==> src/rtl/prog_loader_if.sv <==
// Byte-stream and program-memory write signals of the boot loader.
// master = upstream byte source / observer, slave = the loader itself.
interface prog_loader_if;
    logic       i_start;
    logic       i_valid;
    logic [7:0] i_data;
    logic       o_ready;
    logic       o_mem_we;
    logic [3:0] o_mem_addr;
    logic [7:0] o_mem_data;
    logic       o_cpu_run;
    logic       o_busy;
    logic       o_err;

    modport master (
        output i_start, i_valid, i_data,
        input  o_ready, o_mem_we, o_mem_addr, o_mem_data, o_cpu_run, o_busy, o_err
    );

    modport slave (
        input  i_start, i_valid, i_data,
        output o_ready, o_mem_we, o_mem_addr, o_mem_data, o_cpu_run, o_busy, o_err
    );
endinterface

==> src/rtl/prog_loader.sv <==
// Boot loader: header (MAGIC | N-1), N program bytes written to a 16x8 memory,
// then an 8-bit additive checksum; releases the CPU only on a matching checksum.
module prog_loader #(
    parameter logic [3:0] MAGIC = 4'hA
) (
    input logic          i_clk,
    input logic          i_rst,
    prog_loader_if.slave bus
);
    typedef enum logic [2:0] {
        S_IDLE, S_HDR, S_DATA, S_WR, S_CSUM, S_RUN, S_ERR
    } state_t;

    state_t     state_q, state_d;
    logic [3:0] cnt_q,   cnt_d;
    logic [3:0] last_q,  last_d;
    logic [7:0] sum_q,   sum_d;
    logic [3:0] addr_q,  addr_d;
    logic [7:0] data_q,  data_d;
    logic       ready;
    logic       accept;

    assign ready  = (state_q == S_HDR) || (state_q == S_DATA) || (state_q == S_CSUM);
    assign accept = ready && bus.i_valid;

    always_ff @(posedge i_clk or posedge i_rst) begin
        if (i_rst) begin
            state_q <= S_IDLE;
            cnt_q   <= '0;
            last_q  <= '0;
            sum_q   <= '0;
            addr_q  <= '0;
            data_q  <= '0;
        end else begin
            state_q <= state_d;
            cnt_q   <= cnt_d;
            last_q  <= last_d;
            sum_q   <= sum_d;
            addr_q  <= addr_d;
            data_q  <= data_d;
        end
    end

    always_comb begin
        state_d = state_q;
        cnt_d   = cnt_q;
        last_d  = last_q;
        sum_d   = sum_q;
        addr_d  = addr_q;
        data_d  = data_q;
        case (state_q)
            S_IDLE, S_RUN, S_ERR: begin
                if (bus.i_start) begin
                    state_d = S_HDR;
                    cnt_d   = '0;
                    sum_d   = '0;
                end
            end
            S_HDR: begin
                if (accept) begin
                    if (bus.i_data[7:4] == MAGIC) begin
                        last_d  = bus.i_data[3:0];
                        state_d = S_DATA;
                    end else begin
                        state_d = S_ERR;
                    end
                end
            end
            S_DATA: begin
                // Write address/data are registered here so they stay put after the strobe.
                if (accept) begin
                    addr_d  = cnt_q;
                    data_d  = bus.i_data;
                    state_d = S_WR;
                end
            end
            S_WR: begin
                sum_d   = sum_q + data_q;
                cnt_d   = cnt_q + 4'd1;
                state_d = (cnt_q == last_q) ? S_CSUM : S_DATA;
            end
            S_CSUM: begin
                if (accept) begin
                    state_d = (bus.i_data == sum_q) ? S_RUN : S_ERR;
                end
            end
            default: state_d = S_IDLE;
        endcase
    end

    assign bus.o_ready    = ready;
    assign bus.o_mem_we   = (state_q == S_WR);
    assign bus.o_mem_addr = addr_q;
    assign bus.o_mem_data = data_q;
    assign bus.o_cpu_run  = (state_q == S_RUN);
    assign bus.o_busy     = (state_q == S_HDR) || (state_q == S_DATA) ||
                            (state_q == S_WR)  || (state_q == S_CSUM);
    assign bus.o_err      = (state_q == S_ERR);
endmodule

==> src/flat_wrapper.sv <==
// flat-port wrapper written by rule: the top's interface ports become plain ports
module prog_loader_flat 
#(
    parameter logic [3:0] MAGIC = 4'hA
)
  (i_clk, i_rst, bus_i_start, bus_i_valid, bus_i_data, bus_o_ready, bus_o_mem_we, bus_o_mem_addr, bus_o_mem_data, bus_o_cpu_run, bus_o_busy, bus_o_err);
  prog_loader_if bus_i ();
  input logic i_clk;
  input logic i_rst;
  input wire logic [$bits(bus_i.i_start)-1:0] bus_i_start;
  input wire logic [$bits(bus_i.i_valid)-1:0] bus_i_valid;
  input wire logic [$bits(bus_i.i_data)-1:0] bus_i_data;
  output wire logic [$bits(bus_i.o_ready)-1:0] bus_o_ready;
  output wire logic [$bits(bus_i.o_mem_we)-1:0] bus_o_mem_we;
  output wire logic [$bits(bus_i.o_mem_addr)-1:0] bus_o_mem_addr;
  output wire logic [$bits(bus_i.o_mem_data)-1:0] bus_o_mem_data;
  output wire logic [$bits(bus_i.o_cpu_run)-1:0] bus_o_cpu_run;
  output wire logic [$bits(bus_i.o_busy)-1:0] bus_o_busy;
  output wire logic [$bits(bus_i.o_err)-1:0] bus_o_err;
  assign bus_i.i_start = bus_i_start;
  assign bus_i.i_valid = bus_i_valid;
  assign bus_i.i_data = bus_i_data;
  assign bus_o_ready = bus_i.o_ready;
  assign bus_o_mem_we = bus_i.o_mem_we;
  assign bus_o_mem_addr = bus_i.o_mem_addr;
  assign bus_o_mem_data = bus_i.o_mem_data;
  assign bus_o_cpu_run = bus_i.o_cpu_run;
  assign bus_o_busy = bus_i.o_busy;
  assign bus_o_err = bus_i.o_err;
  prog_loader #(.MAGIC(MAGIC)) u_core (.i_clk(i_clk), .i_rst(i_rst), .bus(bus_i));
endmodule
==> config.mk <==
export PLATFORM = ihp-sg13g2
export DESIGN_NAME = prog_loader_flat
export DESIGN_NICKNAME = d
export VERILOG_FILES = /design/src/rtl/prog_loader_if.sv /design/src/rtl/prog_loader.sv /design/src/flat_wrapper.sv
export SDC_FILE = /design/constraint.sdc
export NUM_CORES = 1
export LEC_CHECK = 0
export BUFFER_PORTS_ARGS = -buffer_cell sg13g2_buf_2
export CELL_PAD_IN_SITES_DETAIL_PLACEMENT = 1
export CELL_PAD_IN_SITES_GLOBAL_PLACEMENT = 2
export CORE_MARGIN = 25
export CORE_UTILIZATION = 35
export CTS_CLUSTER_SIZE = 6
export DETAILED_ROUTE_END_ITERATION = 8
export GPL_TIMING_DRIVEN = 0
export MAX_ROUTING_LAYER = Metal4
export PLACE_DENSITY_LB_ADDON = 0.1
export SLEW_MARGIN = 15
export SYNTH_ARGS = -nofsm -noshare
export SYNTH_HDL_FRONTEND = slang
export SYNTH_SLANG_ARGS = --single-unit
==> constraint.sdc <==
create_clock -name i_clk -period 1.9 [get_ports i_clk]
set_clock_uncertainty 0.15 [all_clocks]
set_input_delay 0.285 -clock i_clk [delete_from_list [all_inputs] [get_ports i_clk]]
set_output_delay 0.285 -clock i_clk [all_outputs]
set_load 0.02 [all_outputs]
# After elaboration in Yosys (flattened, before gate mapping)
# Index checks and enable logic that the tools add are counted.
# totals
regBits	31
inputBits	12
out_inout_bits	17
elab_cells	45
# classes
addsub	2
n_eq_ne	13
muxes	12
n_reduce_logical	12
# op_table
cell	n
$mux 3	6
$pmux 8 s2	1
$pmux 3 s5	1
$eq 3x3->1 const B	3
$add 8x8->8	1
$eq 8x8->1	1
$mux 8	1
$pmux 4 s2	1
$eq 3x2->1 const B	2
$ne 2x1->1 const B	3
$add 4x1->4 const B	1
$eq 4x4->1	1
$eq 4x4->1 const B	1
$logic_or 1x1->1	4
$mux 4	1
$reduce_and 2->1	2
$reduce_and 4->1	1
$eq 3x1->1 const B	1
$logic_not 3->1	1
$reduce_and 3->1	1
$reduce_or 3->1	1
$mux 2	1
$ne 2x2->1 const B	1
$reduce_bool 2->1	1
$logic_and 1x1->1	1

# Depth between registers and ports, before layout
# Gate-level depths: netlist of run 1.
# logic_depth
depth_word	6
ltp_mapped	9
ltp_nobuf	7

# Least setup slack after synthesis of run 1
# OpenSTA, ideal clock, no wires.
# synth_timing
path_kind	register to register
start	register u_core.data_q[1] (netlist: u_core.bus.o_mem_data[1])
end	register u_core.sum_q[7]
setup_ns	0.127
arrival_ns	1.280
required_ns	1.623
slack_ns	0.343
path_stages_with_launch	9
path_buffers	1
period_less_slack_ns	1.557
path_cell_list	dfrbpq_1 a22oi_1 o21ai_1 a221oi_1 buf_2 a22oi_1 mux2_1 o21ai_1 nand3b_1
# synth_between
elab_chain_len	2
# synth_lines
element	line_no	rtl
from (decl)	prog_loader.sv:19	logic [7:0] data_q, data_d;
from (signal assigned)	prog_loader.sv:40	data_q <= data_d;
$add 8x8->8	prog_loader.sv:78	sum_d = sum_q + data_q;
$pmux 8 s2	prog_loader.sv:51	case (state_q)
to (signal assigned)	prog_loader.sv:38	sum_q <= sum_d;
to (decl)	prog_loader.sv:17	logic [7:0] sum_q, sum_d;
# No other way between the ends.
# A chain may end at the register's enable or synchronous reset.

# Final worst setup path of run 1
# layout_timing
start	register u_core.state_q[2]
end	output port bus_o_mem_we
# layout_between
elab_chain_len	1
# layout_lines
element	line_no	rtl
from (decl)	prog_loader.sv:14	state_t state_q, state_d;
from (signal assigned)	prog_loader.sv:35	state_q <= state_d;
$eq 3x2->1	prog_loader.sv:92	assign bus.o_mem_we = (state_q == S_WR);
to (decl)	flat_wrapper.sv:14	output wire logic [$bits(bus_i.o_mem_we)-1:0] bus_o_mem_we;
# No other way between the ends.

==> key figures, run 1 <==
Final layout
  – Commonest non-fill, non-tap cell in the layout: o21ai_1
  – Final #Nets: 298
  – Commonest non-fill, non-tap cells in the layout: o21ai_1, buf_2, dfrbpq_1
  – Share of cells above drive strength 1: 15.1%
  – Design area: 4020 um2
  – Inserted Diodes: 0
  – Area grow syn2layout: 14.5%
  – Finished Layout Cells: roughly 290

Clock network
  – Worst-Skew Late Latency: around 220 ps
  – Clock buffer depth: 2
  – CTS root buf: buf_4
  – Clock slew seen by the registers of the worst setup and hold paths: 40 ps
  – CTS Buf Count: 9
  – CTS HTree Levels: 3
  – CTS tree: done
  – Clk sinks: 31

Global routing
  – Vias in the first global route: a little under 2000
  – GRT Total Usage: 7.23%
  – Largest net degree at the start of global routing: 9
  – Antenna violations before repair: 0
  – First-pass GRT wire length: around 13000 um
  – Total gr overflow: 0

Floorplan
  – Ports: 29
  – DIE AREA: 22500 um2
  – Die Ht: 150 um
  – Tap Count: 0
  – Initial core utilization: 35.9%
  – Die extent in x: 150 um
  – Core Box Area: about 9800 um2
  – Site row count: 26

Synth
  – Synth top area cells: dfrbpq_1, o21ai_1, xnor2_1
  – Syn Inst Count: 233
  – #FFs+latches synth: 31
  – Biggest area consumer among synthesized cells: dfrbpq_1
  – Synth Flop Type: dfrbpq_1
  – Post-synth cell types: 25
  – Syn avg cell area: 15.1 um2
  – Mapped cell area: about 3500 um2
  – Syn nets: 245
  – Sequential share of the synthesized area: 43.3%
  – Synth warn: 1
  – Synth top area share: 43.3%

Worst setup path
  – CP Cell Sequence: buf_1 > buf_2 > nor2b_2 > nand2_2 > inv_1 > buf_2 > buf_4 > buf_2
  – Cell count of the worst reg-to-reg path: 8
  – RR Startpoint: u_core.sum_q[1]
  – CP Capture Type: output port
  – R2R setup slack: 190 ps
  – Most frequent cell on the critical path: buf_2
  – CP Data Required Time: ~1500 ps
  – Crit-path leading delay family: buffers and inverters
  – CP Launch Type: flip-flop
  – Slowest cell on crit path: dfrbpq_1
  – Slowest stage delay, CP: 190 ps
  – WP buf/inv: 6
  – Setup Crit Path Kind: flip-flop to output port
  – Worst R2R End: u_core.sum_q[7]
  – CP max FO: 8
  – Worst EP arrival: 1290 ps

Hold path
  – Worst min path class: input pin to flip-flop
  – Min-Delay Endpoint: u_core.bus.o_mem_data[6]
  – Hold Startpoint: bus_i_data[6]
  – Hold depth: 3

Drt
  – Final wirelength: about 8000 um
  – Metal3 WL post-DR: 3790 um
  – DRC Markers: 0
  – Vias/cell: between 6 and 7
  – Routed Antenna Nets: 0
  – Vias: 1718
  – Wire length on Metal2: 4150 um
  – Routed wl Metal4: 54 um
  – Avg WL per Cell: around 28 um
  – Router iterations before antenna repair: 4
  – DR iter-0 viols: 75

Outcome
  – Outcome: finished, final reports clean

Timing
  – Final Slew Violations: 0
  – Setup Viol. Count Final: 0
  – Pins over their fanout limit: 0
  – Final WS setup: between 150 and 200 ps
  – RSZ-0062 raised after global routing: false
  – Rel. slew slack: 88.1%
  – Minimum clock period: roughly 1700 ps
  – Worst Max-Slew Pin Slew: 298 ps
  – Final hold slack: 87.7 ps
  – Fmax: 580 MHz
  – Setup_tns: 0 ps
  – Period utilisation layout: 90.7%
  – Final hold vios: 0

Pwr
  – Pwr dens: between 800 and 900 nW/um2
  – Peak supply drop: around 5.9 mV
  – Pleak: 350 nW

Placed design
  – I/O Buffers: 28
  – Placed cell areas: 3840 um2
  – RePlAce Congestion: 0.621
  – Setup WS pre-CTS: between 70 and 80 ps
  – Post-DP HPWL: about 6200 um
  – Placed Cells incl. Taps: 272

Job
  – Max-cap violations: 0
-- final cells by class --
type                    instances  area (um2)
fillers                       711        5750
multi-input cells             175        1830
flip-flops and latches         31        1520
repair buffers                 43         372
clock buffers                   9         131
inverters                      17        92.5
plain buffers                   9        68.9
clock inverters                 1        5.44
-- worst max-delay path by stage --
stage / startpoint / to / slack, ps / cells after the start
after floorplan: u_core.bus.o_mem_data[1] / u_core.sum_q[7] / 340 / 8
after global placement: u_core.state_q[2] / bus_o_busy / 170 / 7
after detailed placement: u_core.state_q[2] / bus_o_mem_we / 70 / 8
after CTS: u_core.state_q[2] / bus_o_mem_we / 30 / 8
after global routing: u_core.state_q[1] / u_core.bus.o_mem_data[4] / 2 / 9
final: u_core.state_q[2] / bus_o_mem_we / 180 / 8
-- kinds of logic (layout without fill, tap and decap cells) --
family | Yosys count | after routing | share of synthesized area (%)
AOI/OAI and AO/OA | 59 | 59 | 16.5
xor gates and xnor gates | 22 | 22 | 9.11
buffers and inverters | 27 | 79 | 4.76
DFF | 31 | 31 | 43.3
muxes | 12 | 12 | 6.21
and+or+nand+nor | 82 | 82 | 20.1
-- worst register-to-register path: cells and delay by family (launching register included) --
kind | cells | stage delay (ps)
multiplexers | 1 | 210
buffers and inverters | 1 | 150
AND/OR/NAND/NOR | 1 | 90
flip-flops | 1 | 240
AO/OA/AOI/OAI | 5 | 760
-- synthesized netlist by cell type (all sizes together) (2+ instances only) --
cell and instances:
o21ai 32, dfrbpq 31, nand2 20, nor2 20
xnor2 18, inv 17, a21oi 13, mux2 12
buf 10, and2 8, a22oi 6, nand3 6
a21o 5, nor2b 5, nor3 5, nand2b 4
nand4 4, nor4 4, xor2 4, a221oi 3
or2 2, or4 2
-- timing repair --
item	in CTS	in global routing
hold buffers	0	0
resized for setup	3	3
endpoints found under the setup margin	1	10
setup buffers	0	4
pin swaps	0	2
-- state kept, by name (all words and copies together), names as in the netlist --
| register | flops |
|---|---|
| u_core.bus.o_mem_data | 8 |
| u_core.sum_q | 8 |
| u_core.bus.o_mem_addr | 4 |
| u_core.cnt_q | 4 |
| u_core.last_q | 4 |
| u_core.state_q | 3 |
-- through the flow --
stage / util [%] / power (mW)
2_1_floorplan: - / 2.41
6_report: 41.1 / 3.23
5_1_grt: 41.1 / 3.48
4_1_cts: 40.8 / 3.24
3_3_place_gp: 38.5 / 2.83
3_5_place_dp: 39.3 / 2.87
-- routing by layer --
| metal | share of wire (%) | GRT usage [%] |
|---|---|---|
| Metal5 | 0 | - |
| Metal4 | 0.68 | 0 |
| Metal3 | 47 | 8.70 |
| Metal2 | 52 | 12.5 |
-- where the power goes --
part           switching [mW]  internal (mW)
registers               0.196           1.26
clock network           0.175          0.175
logic                   0.813          0.605
total                    1.18           2.04
No activity file was read; power rests on OpenSTA's default activity.
==> inputs of run 2 (changes only) <==
--- a/config.mk
+++ b/config.mk
@@ -5,6 +5,7 @@
 export SDC_FILE = /design/constraint.sdc
 export NUM_CORES = 1
 export LEC_CHECK = 0
+export ABC_AREA = 1
 export BUFFER_PORTS_ARGS = -buffer_cell sg13g2_buf_2
 export CELL_PAD_IN_SITES_DETAIL_PLACEMENT = 1
 export CELL_PAD_IN_SITES_GLOBAL_PLACEMENT = 2
==> key figures, run 2 <==
Outcome
  – Outcome: finished, final reports clean

Timing
  – Setup Viol. Count Final: 0
  – Rel. slew slack: 90.0%
  – RSZ-0062 raised after global routing: false
  – Pins over their fanout limit: 0
  – Final Slew Violations: 0
  – Fmax: 581 MHz
  – Final hold vios: 0
  – Period utilisation layout: 90.5%
  – Worst Max-Slew Pin Slew: roughly 250 ps
  – Setup_tns: 0 ps
  – Minimum clock period: 1720 ps

Drt
  – DR iter-0 viols: 63
  – DRC Markers: 0
  – Vias: 1552
  – Router iterations before antenna repair: 4
  – Vias/cell: approximately 6
  – Final wirelength: ~7600 um
  – Routed Antenna Nets: 0
  – Avg WL per Cell: 29.7 um

Final layout
  – Inserted Diodes: 0
  – Final #Nets: between 200 and 300
  – Commonest non-fill, non-tap cells in the layout: nand2_1, o21ai_1, dfrbpq_1
  – Share of cells above drive strength 1: 20.8%
  – Fill cells: between 600 and 700
  – Commonest non-fill, non-tap cell in the layout: nand2_1
  – Design area: between 3000 and 4000 um2
  – Finished Layout Cells: between 200 and 300
  – Area grow syn2layout: 15.9%

Global routing
  – Total gr overflow: 0
  – Largest net degree at the start of global routing: 9
  – Antenna violations before repair: 0
  – Vias in the first global route: 1701
  – First-pass GRT wire length: 11700 um
  – GRT Total Usage: 7.62%

Pwr
  – Pwr dens: 814 nW/um2
  – Sequential power share: 49.4%
  – Sw Pwr: just over 1 mW
  – Peak supply drop: 7.50 mV
  – Pleak: 295 nW
  – Clock power share: 11.5%
  – Combinational fraction of design power: 39.1%
  – Internal: roughly 1.9 mW
  – Switch share: a little over a third

Worst setup path
  – WP buf/inv: 7
  – CP Data Required Time: ~1500 ps
  – Most frequent cell on the critical path: buf_2
  – CP Cell Sequence: buf_8 > buf_2 > inv_1 > nor3_2 > buf_8 > inv_2 > buf_2 > nand3_1 > buf_2
  – Crit-path leading delay family: buffers and inverters
  – CP Launch Type: flip-flop
  – R2R setup slack: 370 ps
  – Setup Crit Path Kind: flip-flop to output port
  – Slowest cell on crit path: dfrbpq_1
  – Slowest stage delay, CP: 190 ps
  – CP max FO: 8
  – Worst EP arrival: 1280 ps
  – CP Capture Type: output port

Synth
  – Syn Inst Count: 206
  – #FFs+latches synth: 31
  – Syn avg cell area: about 15 um2
  – Compound-gate portion of the synthesized area: 15.3%
  – Count leader, synth: nand2_1
  – Post-synth cell types: 25
  – Post-synth top cells: nand2_1, o21ai_1, dfrbpq_1
  – Xor/xnor share of the synthesized area: roughly 5.7%
  – Syn nets: 218
  – Biggest area consumer among synthesized cells: dfrbpq_1
  – Simple-Gate Fraction of Synth Area: 21.4%
  – Sequential share of the synthesized area: about half
  – Largest family of logic cells by synthesized area: simple AND/OR/NAND/NOR gates
  – Multiplexer share of the synthesized area: 1.18%
  – Synth warn: 1
  – Synth top area share: between 40 and 50%
  – Mapped cell area: 3070 um2
  – Synth top area cells: dfrbpq_1, o21ai_1, nand2_1
  – Synth Flop Type: dfrbpq_1

Floorplan
  – Ports: 29
  – Die Ht: 144 um
  – DIE AREA: 20600 um2
  – Die extent in x: 144 um
  – Tap Count: 0
  – Site row count: 24
  – Initial core utilization: 36.4%
  – Core Box Area: ~8400 um2

Placed design
  – Post-DP HPWL: 6050 um
  – Placed cell areas: 3400 um2
  – I/O Buffers: 28
  – Placed Cells incl. Taps: between 200 and 250
  – RePlAce Congestion: between 0.5 and 0.6

Clock network
  – CTS HTree Levels: 3
  – Clock slew seen by the registers of the worst setup and hold paths: 40 ps
  – CTS Buf Count: 9
  – Clock buffer depth: 2
  – Worst-Skew Late Latency: 230 ps
  – CTS root buf: buf_4
  – Clk sinks: 31
  – CTS tree: done

Job
  – Max-cap violations: 0

Hold path
  – Worst min path class: input pin to flip-flop
run 2: cell types whose count changed after synthesis, moves of 5 or more:
cell,before,now
xnor2_1,18,2
nand2_1,20,35
nor2_1,20,8
inv_1,17,27
mux2_1,12,2
nand2_2,0,9
and2_1,8,1
xor2_1,4,10
a21oi_1,13,8
buf_1,9,4
run 2: area by class of cell:
| class | count | area (um2) | area share [%] |
|---|---|---|---|
| flip-flops and latches | 31 | 1520 | 42.6 |
| multi-input cells | 141 | 1340 | 37.6 |
| repair buffers | 39 | 354 | 9.93 |
| inverters | 29 | 161 | 4.53 |
| clock buffers | 9 | 131 | 3.67 |
| plain buffers | 5 | 52.6 | 1.48 |
| clock inverters | 1 | 5.44 | 0.153 |
run 2: repair_timing:
item,4_1_cts,5_1_grt
pin swaps,1,0
hold endpoints to repair,0,0
hold buffers,0,0
setup endpoints to repair,1,1
gates resized for setup,3,2
setup buffers,1,0
run 2: metrics by stage:
step / hold slack (ps) / util, % / setup slack [ps] / total power [mW]
2_1_floorplan: 126 / - / 596 / 2.14
3_3_place_gp: 131 / 39.4 / 254 / 2.47
3_5_place_dp: 138 / 40.2 / 46.9 / 2.56
4_1_cts: 113 / 42.1 / 37.2 / 2.92
5_1_grt: 115 / 42.2 / 66.2 / 3.12
6_report: 126 / 42.2 / 180 / 2.90
run 2: tightest hold or removal path: stages:
cell,delay (ps)
buf_2,70
inv_1,50
o21ai_1,60
run 2: final timing paths:
path,startpoint,to,cells after the start
setup reg to reg,u_core.state_q[1],u_core.sum_q[2],11
setup / recovery,u_core.state_q[1],bus_o_busy,9
max in group asynchronous,i_rst,u_core.bus.o_mem_addr[1],4
min in group asynchronous,i_rst,u_core.bus.o_mem_addr[3],3
hold reg to reg,u_core.bus.o_mem_addr[0],u_core.bus.o_mem_addr[0],2
hold / removal,bus_i_data[7],u_core.bus.o_mem_data[7],3
run 2: cells by family (layout without fill, tap and decap cells):
logic type      Yosys count  in the layout
buf+inv                  34             83
flops                    31             31
mux                       2              2
compound gates           50             50
xor+xnor                 12             12
simple gates             77             77
run 2: power groups by stage:
stage | Clock [mW] | Combinational, mW | Sequential (mW)
CTS | 0.340 | 1.15 | 1.43
finish | 0.333 | 1.13 | 1.43
detailed placement | 0 | 1.11 | 1.44
floorplan | 0 | 0.679 | 1.46
global route | 0.374 | 1.28 | 1.46
global placement | 0 | 1.04 | 1.43
run 2: layer usage:
layer / up-vias / track usage, % / wire [um]
Metal4: 0 / 0 / 42
Metal1: 812 / - / -
Metal2: 725 / 14.2 / 4280
Metal5: - / - / 0
Metal3: 15 / 8.38 / 3240
